[src/rtl/fifo_sync_pkt_mem.sv]
// Simple dual-port storage for fifo_sync_pkt: one synchronous write port and
// one asynchronous read port. The async read serves both the fall-through
// and the registered read modes of the FIFO.
module fifo_sync_pkt_mem #(
   parameter int WIDTH      = 9,
   parameter int ADDR_WIDTH = 4
) (
   input  logic                  clk,
   input  logic                  we,
   input  logic [ADDR_WIDTH-1:0] waddr,
   input  logic [WIDTH-1:0]      wdata,
   input  logic [ADDR_WIDTH-1:0] raddr,
   output logic [WIDTH-1:0]      rdata
);

   logic [WIDTH-1:0] mem [2**ADDR_WIDTH];

   // Write port: store the word on the rising edge when enabled.
   always_ff @(posedge clk) begin
      if (we) begin
         mem[waddr] <= wdata;
      end
   end

   assign rdata = mem[raddr];

endmodule

[src/rtl/fifo_sync_pkt.sv]
// Single-clock packet FIFO. Words are written with an end-of-packet marker and
// become visible to the reader only once the packet's last word is accepted.
// Pending words can be discarded with push_drop; a packet that overflows is
// discarded automatically.
//
// Handshake: push and pop are strobes qualified by the registered flags of the
// same cycle. A push is taken when push & ~full & ~push_drop, a pop when
// pop & ~empty. Both are evaluated against the pre-edge state; a refused push
// produces a one-cycle overflow pulse, a refused pop is silently ignored.
module fifo_sync_pkt #(
   parameter int DATA_WIDTH        = 8,
   parameter int ADDR_WIDTH        = 4,
   parameter int FALL              = 1,
   parameter int LEAD_ALMOST_FULL  = 2,
   parameter int LEAD_ALMOST_EMPTY = 2
) (
   input  logic                  clk,
   input  logic                  rst,
   input  logic                  push,
   input  logic [DATA_WIDTH-1:0] data_push,
   input  logic                  push_last,
   input  logic                  push_drop,
   input  logic                  pop,
   output logic [DATA_WIDTH-1:0] data_pop,
   output logic                  pop_last,
   output logic [ADDR_WIDTH:0]   count,
   output logic [ADDR_WIDTH:0]   level,
   output logic                  full,
   output logic                  full_almost,
   output logic                  empty,
   output logic                  empty_almost,
   output logic                  overflow
);

   localparam int DEPTH = 2**ADDR_WIDTH;
   localparam int PW    = ADDR_WIDTH + 1;
   localparam int MW    = DATA_WIDTH + 1;

   localparam logic [PW-1:0] DEPTH_P = PW'(DEPTH);
   // Thresholds clamped so that oversized leads saturate instead of wrapping.
   localparam logic [PW-1:0] AF_TH =
      PW'((LEAD_ALMOST_FULL >= DEPTH) ? 0 : DEPTH - LEAD_ALMOST_FULL);
   localparam logic [PW-1:0] AE_TH =
      PW'((LEAD_ALMOST_EMPTY >= DEPTH) ? DEPTH : LEAD_ALMOST_EMPTY);

   logic [PW-1:0] waddr, caddr, raddr;
   logic [PW-1:0] waddr_nxt, caddr_nxt, raddr_nxt;
   logic [PW-1:0] count_nxt, level_nxt;
   logic          pkt_err, pkt_err_nxt;
   logic          push_acc, push_ref, pop_acc;
   logic [MW-1:0] rd_word;

   assign push_acc = push & ~full & ~push_drop;
   assign push_ref = push & full;
   assign pop_acc  = pop & ~empty;

   fifo_sync_pkt_mem #(
      .WIDTH      (MW),
      .ADDR_WIDTH (ADDR_WIDTH)
   ) u_mem (
      .clk   (clk),
      .we    (push_acc),
      .waddr (waddr[ADDR_WIDTH-1:0]),
      .wdata ({push_last, data_push}),
      .raddr (raddr[ADDR_WIDTH-1:0]),
      .rdata (rd_word)
   );

   // Next-state of the write/commit/read pointers and the packet error flag.
   always_comb begin
      waddr_nxt   = waddr;
      caddr_nxt   = caddr;
      raddr_nxt   = raddr;
      pkt_err_nxt = pkt_err;
      if (push_drop) begin
         waddr_nxt   = caddr;
         pkt_err_nxt = 1'b0;
      end else if (push_acc) begin
         if (push_last && pkt_err) begin
            // Packet already lost a word: throw the remainder away.
            waddr_nxt   = caddr;
            pkt_err_nxt = 1'b0;
         end else if (push_last) begin
            waddr_nxt = waddr + PW'(1);
            caddr_nxt = waddr + PW'(1);
         end else begin
            waddr_nxt = waddr + PW'(1);
         end
      end else if (push_ref) begin
         if (push_last) begin
            // The refused word ends the packet, so nothing would ever drop
            // it later; discard the pending words now.
            waddr_nxt   = caddr;
            pkt_err_nxt = 1'b0;
         end else begin
            pkt_err_nxt = 1'b1;
         end
      end
      if (pop_acc) begin
         raddr_nxt = raddr + PW'(1);
      end
      count_nxt = caddr_nxt - raddr_nxt;
      level_nxt = waddr_nxt - raddr_nxt;
   end

   // Pointer, occupancy and flag registers, all updated on the same edge.
   always_ff @(posedge clk) begin
      if (rst) begin
         waddr        <= '0;
         caddr        <= '0;
         raddr        <= '0;
         pkt_err      <= 1'b0;
         count        <= '0;
         level        <= '0;
         full         <= 1'b0;
         full_almost  <= (AF_TH == '0);
         empty        <= 1'b1;
         empty_almost <= 1'b1;
         overflow     <= 1'b0;
      end else begin
         waddr        <= waddr_nxt;
         caddr        <= caddr_nxt;
         raddr        <= raddr_nxt;
         pkt_err      <= pkt_err_nxt;
         count        <= count_nxt;
         level        <= level_nxt;
         full         <= (level_nxt == DEPTH_P);
         full_almost  <= (level_nxt >= AF_TH);
         empty        <= (count_nxt == '0);
         empty_almost <= (count_nxt <= AE_TH);
         overflow     <= push_ref;
      end
   end

   generate
      if (FALL != 0) begin : g_fall
         // Fall-through: present the head word whenever something is readable.
         always_comb begin
            data_pop = '0;
            pop_last = 1'b0;
            if (!empty) begin
               data_pop = rd_word[DATA_WIDTH-1:0];
               pop_last = rd_word[DATA_WIDTH];
            end
         end
      end else begin : g_reg
         logic [DATA_WIDTH-1:0] data_q;
         logic                  last_q;
         // Registered read: capture the head word on each accepted pop.
         always_ff @(posedge clk) begin
            if (rst) begin
               data_q <= '0;
               last_q <= 1'b0;
            end else if (pop_acc) begin
               data_q <= rd_word[DATA_WIDTH-1:0];
               last_q <= rd_word[DATA_WIDTH];
            end
         end
         assign data_pop = data_q;
         assign pop_last = last_q;
      end
   endgenerate

endmodule

[config.mk]
export PLATFORM = asap7
export DESIGN_NAME = fifo_sync_pkt
export DESIGN_NICKNAME = d
export VERILOG_FILES = /design/src/rtl/fifo_sync_pkt_mem.sv /design/src/rtl/fifo_sync_pkt.sv
export SDC_FILE = /design/constraint.sdc
export NUM_CORES = 1
export LEC_CHECK = 0
export ABC_AREA = 1
export BUFFER_PORTS_ARGS = -buffer_cell BUFx2_ASAP7_75t_R
export CORE_AREA = 1 1 23 21
export CORNER = BC
export DETAILED_ROUTE_END_ITERATION = 7
export DIE_AREA = 0 0 24 22
export SLEW_MARGIN = 20
export SYNTH_ARGS = -nofsm -noshare
export SYNTH_HDL_FRONTEND = slang
export SYNTH_SLANG_ARGS = --single-unit
[constraint.sdc]
# times in ps, capacitances in fF
create_clock -name clk -period 510 [get_ports clk]
set_input_delay 51 -clock clk [delete_from_list [all_inputs] [get_ports clk]]
set_output_delay 51 -clock clk [all_outputs]
set_load 1 [all_outputs]
### Word level (Yosys, flattened, before mapping)

Memories as Yosys holds them, arrays and structs flattened. A register that Yosys moved wholly into a read port is not among the register bits.
Cells that the tools add are included.

| storage, ports and cells | value |
|---|---|
| bits in registers | 31 |
| RAM bits | 144 |
| input port bits | 14 |
| output and inout port bits | 24 |
| memories kept | 1 |

Memories:

| name | words | width | read ports | clocked after Yosys merged registers in | wr ports | RTL line | source |
|---|---|---|---|---|---|---|---|
| u_mem.mem | 16 | 9 | 1 | 1 | 1 | fifo_sync_pkt_mem.sv:16 | `logic [WIDTH-1:0] mem [2**ADDR_WIDTH];` |

| cells by class | value |
|---|---|
| add/subtract/negate cells | 4 |
| $lt $le $gt $ge | 2 |
| equal/unequal tests | 2 |
| muxes and demuxes | 19 |
| bitwise operators | 7 |
| reductions and logical operators | 5 |

Operators with widths:

| kind | number |
|---|---|
| two-way mux 5 bit | 10 |
| adder 5 x 1 -> 5 bit, second input constant | 2 |
| subtractor 5 bit | 2 |
| two-way mux 8 bit | 1 |
| two-way mux 1 bit | 7 |
| equality test 5 bit, second input constant | 1 |
| greater-or-equal comparator 5 x 4 -> 1 bit, second input constant | 1 |
| less-or-equal comparator 5 x 2 -> 1 bit, second input constant | 1 |
| logical NOT 5 bit | 1 |
| AND 1 bit | 4 |
| two-way mux 4 bit | 1 |
| NOT 1 bit | 3 |
| != test 2 x 1 -> 1 bit, second input constant | 1 |
| AND reduction 2 bit | 1 |
| nonzero test 2 bit | 1 |
| OR reduction 2 bit | 1 |
| logical AND 1 bit | 1 |

### Depth between registers and ports, before layout

Gate-level depths: netlist of the first run.

| logic depth | value |
|---|---|
| word-level depth | 7 |
| mapped depth | 19 |
| depth with buffers taken out | 19 |

### By module

Synthesis of the first run repeated with hierarchy kept, for this count alone.

| unflattened totals | value |
|---|---|
| cells, all modules | 1074 |
| area, all modules | 137.723 um^2 |

By module, submodules not included:

| module | instances | cells each | area an instance (um^2) |
|---|---|---|---|
| fifo_sync_pkt_mem | 1 | 807 | 106.157 |
| fifo_sync_pkt | 1 | 267 | 31.566 |

### Worst setup path before layout of the first run

Ideal clock, no wire load.

| timing | value |
|---|---|
| path kind | flip-flop to flip-flop |
| start | register full |
| end | register full |
| arrival time | 309.1 ps |
| data required time | 499.9 ps |
| path slack | 190.8 ps |
| stages on the path, launching flop included | 17 |
| path buffers | 0 |
| clock period less this slack | 319.2 ps |
| cells stage by stage | DFFHQNx1 -> INVx3 -> NAND3x1 -> AND2x2 -> OAI21x1 -> NOR2x1 -> NOR2x1 -> NAND2x1 -> INVx1 -> FAx1 -> INVx1 -> FAx1 -> INVx1 -> NAND3x1 -> NOR2x1 -> NAND2x1 -> NOR2x2 |

| on the way | value |
|---|---|
| cells in the longest elaborated chain, start to end | 7 |
| elaborated cells between the ends (all ways) | 9 |

Ends and longest elaborated chain:

| element | RTL line | source |
|---|---|---|
| start: declaration | fifo_sync_pkt.sv:28 | `output logic full,` |
| start signal: assignment | fifo_sync_pkt.sv:127 | `full <= (level_nxt == DEPTH_P);` |
| NOT 1 bit | fifo_sync_pkt.sv:53 | `assign push_acc = push & ~full & ~push_drop;` |
| AND 1 bit (2 in series) | fifo_sync_pkt.sv:53 |  |
| two-way mux 5 bit * | fifo_sync_pkt.sv:78 | `end else if (push_acc) begin` |
| two-way mux 5 bit * | fifo_sync_pkt.sv:75 | `if (push_drop) begin` |
| subtractor 5 bit * | fifo_sync_pkt.sv:103 | `level_nxt = waddr_nxt - raddr_nxt;` |
| net level_nxt[2] | fifo_sync_pkt.sv:48 | `logic [PW-1:0] count_nxt, level_nxt;` |
| equality test 5 bit * | fifo_sync_pkt.sv:127 |  |

The timed path passes the listed nets; every way through them passes the cells marked *.
A chain may end at the register's enable or synchronous reset.

==> impl_metrics.py, run 1 <==
metrics = {
    "run_status": {
        "status": "complete, no violations",
    },
    "drt": {
        "drcViolationCount": 0,
        "routed_wl_mm": 2.57,
        "num_vias": 8171,
        "wl_per_cell_um": 2.15,
        "ant_nets": 0,
        "viasPerCell": 6.84,
        "first_pass_iters": 3,
        "drt_iter0_drc": 141,
    },
    "critical_path": {
        "crit_path_frequent_cell": "OA21x2",
        "reg2reg_slack_ps": 142,
        "crit_family": "compound AO/OA/AOI/OAI gates",
        "slowest_delay_ps": 45,
        "slowest_stage": "OA21x2",
        "crit_buf_inv": 2,
        "crit_path_start_kind": "flop",
        "reg2reg_depth": 15,
        "end_kind": "output port",
        "cp_num_cells": 7,
        "cp.required_ps": 459,
        "crit_type": "flop to output port",
        "path_cells": "BUFx3 > OA21x2 > OA21x2 > OA21x2 > OA21x2 > OA21x2 > BUFx2",
        "critPathMaxFanout": 74,
        "startpoint": "raddr[0]$_SDFF_PP0_",
        "crit_arrival_ps": 331,
        "reg2reg_from": "raddr[1]$_SDFF_PP0_",
        "rr_endpoint": "empty_almost$_SDFF_PP1_",
    },
    "logic_synthesis": {
        "synth.most_common_cell": "DFFHQNx1",
        "syn_area_um2": 129,
        "synth-main-ff-cell": "DFFHQNx1",
        "async_reset_ff_frac": 0,
        "yosysWarnings": 1,
        "synthTopCellsByArea": "DFFHQNx1 40%, OA21x2 14%, AO21x1 12%",
        "yosys.area.top_type": "DFFHQNx1",
        "netlist.area_leader.share": 0.397,
        "syn_avg_cell_area_um2": 0.124,
        "postSynthCellCount": 1040,
        "yosys-top-cells-count": "175 x DFFHQNx1, 174 x AO21x1, 171 x OA21x2, 121 x INVx1, 105 x NAND2x1",
        "syn_nets": 1058,
        "ys_types": 34,
        "ys_ff_latch": 175,
        "ys_seq_area_frac": 0.397,
    },
    "place": {
        "hpwl_mm": 1.62,
        "numPortBuffers": 37,
        "globalplace.congestion": 0.529,
    },
    "sta": {
        "setup_violations": 0,
        "hold_violations": 0,
        "fin_crit_sh": 0.749,
        "setup_tns_ps": 0,
        "tightest_slew_ps": 229,
        "fmax_mhz": 2620,
        "finalCriticalPeriod_ps": 382,
        "grt_setup_unrepaired": "no",
        "relSlewSlack": 0.285,
        "final_max_slew_viol_count": 0,
        "skew_ps": 6.76,
    },
    "worst_hold_path": {
        "hold_depth": 2,
        "hp-class": "primary input to flop",
        "holdPathEnd": "u_mem.mem[13][6]$_DFFE_PP_",
        "min_from": "data_push[6]",
    },
    "global_routing": {
        "overflow": 0,
        "grt_pass1_wl_mm": 4.01,
        "grt_max_degree": 75,
        "grt_use_total": 0.0604,
        "grt_pass1_vias": 7489,
    },
    "power": {
        "p_per_area_mw_per_mm2": 11900,
        "peakVddDrop_uv": 3570,
        "p_leak_nw": 95.1,
    },
    "floorplan": {
        "core_area_um2": 432,
        "die_y_um": 22,
        "io_pins": 38,
        "rows": 73,
        "die-area_um2": 528,
        "start_util": 0.297,
        "die_w_um": 24,
    },
    "clock_tree": {
        "cts_resized": 0,
        "cts_max_level": 4,
        "clkLatencyLatePin_ps": 63,
        "cts_tree": "built",
        "cts_buffer_depth": 2,
        "cts_root_buffer": "BUFx8",
        "postCtsHoldBufs": 0,
        "cts_sinks": 175,
        "cts_setup_buffers": 0,
        "clk_pin_slew_ps": 12,
        "cts_buffers": 17,
    },
    "finish": {
        "nNetsFinal": 1054,
        "fin_util": 0.323,
        "final_layout_size_suffix_gt1_frac": 0.302,
        "area_delta_synth_final_pct": 8.57,
        "fill_cells": 1948,
        "antennaDiodeCount": 0,
    },
    "run": {
        "drv_cap": 0,
    },
}
[how the worst max path moves through the flow]
stage / slack [ps] / end
after detailed placement: 133 / count[4]$_SDFF_PP0_
final: 128 / data_pop[0]
after global placement: 139 / count[4]$_SDFF_PP0_
after floorplan: 191 / full$_SDFF_PP0_
after CTS: 133 / empty_almost$_SDFF_PP1_
after global routing: 121 / empty_almost$_SDFF_PP1_
[stage by stage]
step	hold slack, ps	total power [mW]	cell area (µm²)	setup slack [ps]	cells
after floorplan	43.3	0.942	129	191	1040
after CTS	15.6	1.68	140	133	1195
after global routing	13.4	1.71	140	121	1195
after global placement	44.2	0.990	131	139	1163
after detailed placement	44.0	0.990	131	133	1163
final	14.8	1.67	140	128	1195
[cell usage in the layout, fill, tap and decap left out, types with 2 or more instances in the layout]
master / n
AND4x1: 2
AND2x2: 18
NAND3x1: 7
BUFx3: 3
XOR2x1: 3
INVx1: 120
AND3x1: 7
BUFx4f: 4
NOR2x1: 94
INVx5: 4
INVx2: 6
OA21x2: 171
BUFx24: 5
OAI21x1: 16
XOR2x2: 7
FAx1: 4
AOI21x1: 23
BUFx2: 38
NAND2x1: 105
BUFx16f: 16
DFFHQNx1: 174
NOR2x2: 8
INVx3: 4
AO21x1: 174
NAND2x2: 23
[final cells by class]
class | count | area, µm² | share of cell area
clock buffer | 27 | 8.03 | 0.0576
clock inverter | 5 | 0.729 | 0.00523
inverter | 132 | 6.12 | 0.0439
multi-input combinational | 670 | 66.4 | 0.476
sequential | 175 | 51.0 | 0.366
tap | 146 | 4.26 | 0.0305
timing repair buffer | 40 | 2.96 | 0.0212
[registers in the layout, indices dropped and copies added, names as in the netlist]
register,flops
u_mem.mem,144
caddr,5
count,5
level,5
raddr,5
waddr,5
empty,1
empty_almost,1
full,1
full_almost,1
overflow,1
pkt_err,1
[worst reg2reg max path: cells and delay by family, from the launching register on]
kind / cells / stage delay [ps]
AND/OR/NAND/NOR: 7 / 121
adder cells (fa/ha/maj): 1 / 41
buffers and inverters: 4 / 117
AO/OA/AOI/OAI: 3 / 40
flip-flops: 1 / 36
[layer usage]
layer / track usage / wire [µm] / vias up
M4: 0.0181 / 168 / 43
M7: 0 / 0 / -
M3: 0.113 / 1170 / 297
M1: - / - / 3324
M6: 0 / 0 / 0
M5: 0.0136 / 53 / 0
M2: 0.150 / 1170 / 4507
[where the power goes]
group          switching [mW]  internal (mW)
Sequential             0.0240          0.593
Clock                   0.235          0.458
Combinational           0.181          0.174
Total                   0.440           1.22
[logic make-up (layout without fill, tap and decap cells)]
| group | Yosys count | after routing | share of synthesized area |
|---|---|---|---|
| AOI/OAI and AO/OA | 388 | 388 | 0.294 |
| xor gates and xnor gates | 11 | 11 | 0.0141 |
| and+or+nand+nor | 267 | 267 | 0.202 |
| DFF | 175 | 175 | 0.397 |
| buffers and inverters | 195 | 204 | 0.0865 |
| adders and majority gates | 4 | 4 | 0.00635 |
No activity file was read; power rests on OpenSTA's default activity.
==> run 2, diff against run 1 <==
==> constraint.sdc (replaced) <==
# times in ps, capacitances in fF
create_clock -name clk -period 400 [get_ports clk]
set_input_delay 40 -clock clk [delete_from_list [all_inputs] [get_ports clk]]
set_output_delay 40 -clock clk [all_outputs]
set_load 1 [all_outputs]
==> impl_metrics.py, run 2 (synthesis results as in run 1) <==
metrics = {
    "place": {
        "globalplace.congestion": 0.534,
        "hpwl_mm": 1.66,
        "placed_cells": 1166,
        "numPortBuffers": 37,
    },
    "floorplan": {
        "die_y_um": 22,
        "start_util": 0.297,
        "io_pins": 38,
        "die_w_um": 24,
        "core_area_um2": 432,
        "rows": 73,
        "die-area_um2": 528,
    },
    "critical_path": {
        "crit_arrival_ps": 318,
        "crit_type": "flop to output port",
        "crit_path_start_kind": "flop",
        "cp.required_ps": 360,
        "end_kind": "output port",
        "critPathMaxFanout": 72,
    },
    "clock_tree": {
        "cts_buffer_depth": 2,
        "cts_max_level": 4,
        "cts_sinks": 175,
        "clkLatencyLatePin_ps": 62,
        "cts_root_buffer": "BUFx8",
        "clk_pin_slew_ps": 10,
        "cts_setup_buffers": 0,
        "cts_buffers": 17,
        "cts_resized": 0,
        "postCtsHoldBufs": 0,
        "cts_tree": "built",
    },
    "sta": {
        "tightest_slew_ps": 187,
        "final_max_slew_viol_count": 0,
        "fmax_mhz": 2800,
        "hold_violations": 0,
        "skew_ps": 6.03,
        "grt_setup_unrepaired": "no",
        "relSlewSlack": 0.417,
        "holdWs_ps": 4.77,
        "setup_violations": 0,
        "setup_tns_ps": 0,
        "finalCriticalPeriod_ps": 358,
        "fin_crit_sh": 0.894,
    },
    "finish": {
        "mostFrequentLayoutCells": "174 x AO21x1, 174 x DFFHQNx1, 171 x OA21x2",
        "nNetsFinal": 1057,
        "antennaDiodeCount": 0,
        "area_delta_synth_final_pct": 8.78,
        "stdcell_count": 1198,
        "largest_reg_flops": 144,
        "regMostFlops": "u_mem.mem",
        "final_layout_size_suffix_gt1_frac": 0.304,
    },
    "global_routing": {
        "grt_use_total": 0.0609,
        "grt_max_degree": 73,
        "grt_pass1_wl_mm": 4.03,
        "overflow": 0,
        "grt_pass1_vias": 7534,
    },
    "power": {
        "p_per_area_mw_per_mm2": 15100,
        "p_leak_nw": 95.3,
        "peakVddDrop_uv": 4730,
    },
    "drt": {
        "routed_wl_mm": 2.59,
        "first_pass_iters": 4,
        "viasPerCell": 6.98,
        "wl_m3_mm": 1.19,
        "num_vias": 8362,
        "route.m4.wl_um": 153,
        "drt_iter0_drc": 92,
        "wl_per_cell_um": 2.16,
        "drcViolationCount": 0,
        "ant_nets": 0,
        "drt-m2-wl_mm": 1.19,
    },
    "worst_hold_path": {
        "hp-class": "primary input to flop",
    },
    "run_status": {
        "status": "complete, no violations",
    },
    "run": {
        "drv_cap": 0,
    },
}
run 2: cell count changes in the layout (fill, tap and decap cells not counted), sizes merged:
cell / previous run / this run
BUF: 67 / 68
CKINVDC: 1 / 2
INV: 136 / 137
run 2: path summary, 6_finish.rpt:
path | depth (start not counted) | endpoint | startpoint | slack (ps)
worst min-delay path | 2 | u_mem.mem[12][4]$_DFFE_PP_ | data_push[4] | 5
worst max-delay path | 7 | data_pop[4] | raddr[0]$_SDFF_PP0_ | 42
worst max register to register | 16 | full$_SDFF_PP0_ | full$_SDFF_PP0_ | 68
worst min register to register | 2 | u_mem.mem[10][1]$_DFFE_PP_ | u_mem.mem[10][1]$_DFFE_PP_ | 45
run 2: final cells by class:
cell class                      instances  area, µm²
Clock inverter                          7       1.01
Inverter                              132       6.12
Fill cell                            1927        292
Tap cell                              146       4.26
Multi-Input combinational cell        670       66.4
Timing Repair Buffer                   43       3.28
Clock buffer                           25       7.71
Sequential cell                       175       51.0
run 2: report_power, final:
group / switching (mW) / total [mW] / internal (mW)
logic: 0.233 / 0.454 / 0.222
registers: 0.0318 / 0.788 / 0.757
clock network: 0.298 / 0.865 / 0.567
run 2: critical path, stage by stage (launching register included):
cell and delay, ps:
DFFHQNx2 51, BUFx3 44, AO21x1 38, AO21x1 16
AO21x1 16, AOI21x1 12, OA21x2 22, BUFx2 14
run 2: layer usage:
metal  GRT usage  share of wire
M7             0              0
M2         0.151           0.46
M5        0.0133          0.018
M4        0.0173          0.059
M3         0.115           0.46
M6             0              0
run 2: through the flow:
step                utilization  worst slack [ps]  area, µm²  power (mW)
detailed placement        0.303              44.7        131        1.26
finish                    0.324              42.4        140        2.11
global placement          0.303              45.4        131        1.26
floorplan                     -              80.8        129        1.20
global route              0.324              34.3        140        2.16
CTS                       0.324              56.7        140        2.12
==> run 3, diff against run 2 <==
--- a/config.mk
+++ b/config.mk
@@ -6,11 +6,11 @@
 export NUM_CORES = 1
 export LEC_CHECK = 0
 export ABC_AREA = 1
-export BUFFER_PORTS_ARGS = -buffer_cell BUFx2_ASAP7_75t_R
 export CORE_AREA = 1 1 23 21
 export CORNER = BC
 export DETAILED_ROUTE_END_ITERATION = 7
 export DIE_AREA = 0 0 24 22
+export DONT_BUFFER_PORTS = 1
 export SLEW_MARGIN = 20
 export SYNTH_ARGS = -nofsm -noshare
 export SYNTH_HDL_FRONTEND = slang
==> impl_metrics.py, run 3 (synthesis results as in run 1) <==
metrics = {
    "run_status": {
        "status": "complete, no violations",
    },
    "place": {
        "hpwl_mm": 1.64,
        "placed_area_um2": 128,
        "dp_slack_ps": 61.3,
        "placed_cells": 1129,
        "numPortBuffers": 0,
        "globalplace.congestion": 0.532,
    },
    "clock_tree": {
        "cts_tree": "built",
        "clkLatencyLatePin_ps": 62,
        "cts_buffers": 17,
        "cts_setup_buffers": 0,
        "cts_buffer_depth": 2,
        "cts_root_buffer": "BUFx8",
        "cts_sinks": 175,
        "clk_pin_slew_ps": 12,
        "cts_max_level": 4,
        "postCtsHoldBufs": 13,
        "cts_resized": 0,
    },
    "power": {
        "p_leak_nw": 95.3,
        "power_switching_mw": 0.556,
        "internal_power_mw": 1.62,
        "comb_power_share": 0.198,
        "p_seq_frac": 0.359,
        "p_sw_frac": 0.255,
        "clock_power_share": 0.442,
        "power_mw": 2.18,
        "peakVddDrop_uv": 4600,
        "p_per_area_mw_per_mm2": 15700,
    },
    "critical_path": {
        "reg2reg_depth": 16,
        "path_cells": "INVx2 > BUFx6f > OA21x2 > OA21x2 > OA21x2 > OA21x2 > OA21x2",
        "critPathMaxFanout": 39,
        "crit_path_start_kind": "flop",
        "slowest_stage": "DFFHQNx2",
        "end_kind": "output port",
        "crit_family": "compound AO/OA/AOI/OAI gates",
        "crit_buf_inv": 2,
        "crit_type": "flop to output port",
        "cp_num_cells": 7,
        "crit_path_frequent_cell": "OA21x2",
        "slowest_delay_ps": 51,
        "cp.required_ps": 360,
        "crit_arrival_ps": 299,
    },
    "finish": {
        "fin_util": 0.322,
        "mostFrequentLayoutCells": "174 x AO21x1, 174 x DFFHQNx1, 171 x OA21x2",
        "nNetsFinal": 1033,
        "area_delta_synth_final_pct": 8.11,
        "regMostFlops": "u_mem.mem",
        "largest_reg_flops": 144,
        "final_area_um2": 139,
        "antennaDiodeCount": 0,
        "stdcell_count": 1174,
        "final_layout_size_suffix_gt1_frac": 0.288,
    },
    "sta": {
        "grt_setup_unrepaired": "no",
        "skew_ps": 6.49,
        "holdWs_ps": 3.12,
        "setup_violations": 0,
        "fin_crit_sh": 0.847,
        "worst_slack_ps": 61.1,
        "setup_tns_ps": 0,
        "finalCriticalPeriod_ps": 339,
        "relSlewSlack": 0.489,
        "hold_violations": 0,
        "tightest_slew_ps": 163,
        "fmax_mhz": 2950,
        "final_max_slew_viol_count": 0,
    },
    "run": {
        "drv_cap": 0,
    },
    "floorplan": {
        "io_pins": 38,
        "start_util": 0.297,
        "die-area_um2": 528,
        "core_area_um2": 432,
        "die_w_um": 24,
        "rows": 73,
        "die_y_um": 22,
    },
    "drt": {
        "num_vias": 8200,
        "drt_iter0_drc": 151,
        "wl_per_cell_um": 2.25,
        "first_pass_iters": 4,
        "ant_nets": 0,
        "routed_wl_mm": 2.64,
        "viasPerCell": 6.98,
        "drcViolationCount": 0,
    },
    "global_routing": {
        "grt_use_total": 0.0616,
        "grt_pass1_vias": 7427,
        "overflow": 0,
        "grt_max_degree": 73,
        "grt_pass1_wl_mm": 4.05,
    },
    "worst_hold_path": {
        "hold_depth": 2,
        "hp-class": "primary input to flop",
    },
}
-- run 3: cell types whose count changed in the layout (fill, tap and decap cells not counted), sizes merged --
cell,before,now
INV,137,135
CKINVDC,2,1
BUF,68,47
-- run 3: final timing paths --
| path | startpoint | endpoint | slack (ps) |
|---|---|---|---|
| max | raddr[0]$_SDFF_PP0_ | data_pop[7] | 61 |
| min | data_push[2] | u_mem.mem[13][2]$_DFFE_PP_ | 3 |
| max reg2reg | full$_SDFF_PP0_ | full$_SDFF_PP0_ | 67 |
| min reg2reg | u_mem.mem[11][6]$_DFFE_PP_ | u_mem.mem[11][6]$_DFFE_PP_ | 45 |
-- run 3: per-layer routing --
layer  share of wire  up-vias  track usage  wire [µm]
M7                 0        -            0          0
M6                 0        0            0          0
M5             0.012        0      0.00939         32
M4             0.068       39       0.0214        181
M3              0.48      334        0.121       1260
M2              0.44     4542        0.148       1170
M1                 -     3285            -          -
-- run 3: area by class of cell --
cell class	count	area [µm²]
Clock buffer	28	9.07
Clock inverter	4	0.539
Fill cell	1923	293
Inverter	132	6.12
Multi-Input combinational cell	670	66.4
Sequential cell	175	51.0
Tap cell	146	4.26
Timing Repair Buffer	19	1.53
-- run 3: power groups by stage --
stage	registers (mW)	clock network [mW]	logic, mW
2_1_floorplan	0.800	0	0.402
3_3_place_gp	0.804	0	0.425
3_5_place_dp	0.804	0	0.426
4_1_cts	0.784	0.971	0.437
5_1_grt	0.785	0.992	0.455
6_report	0.783	0.964	0.432
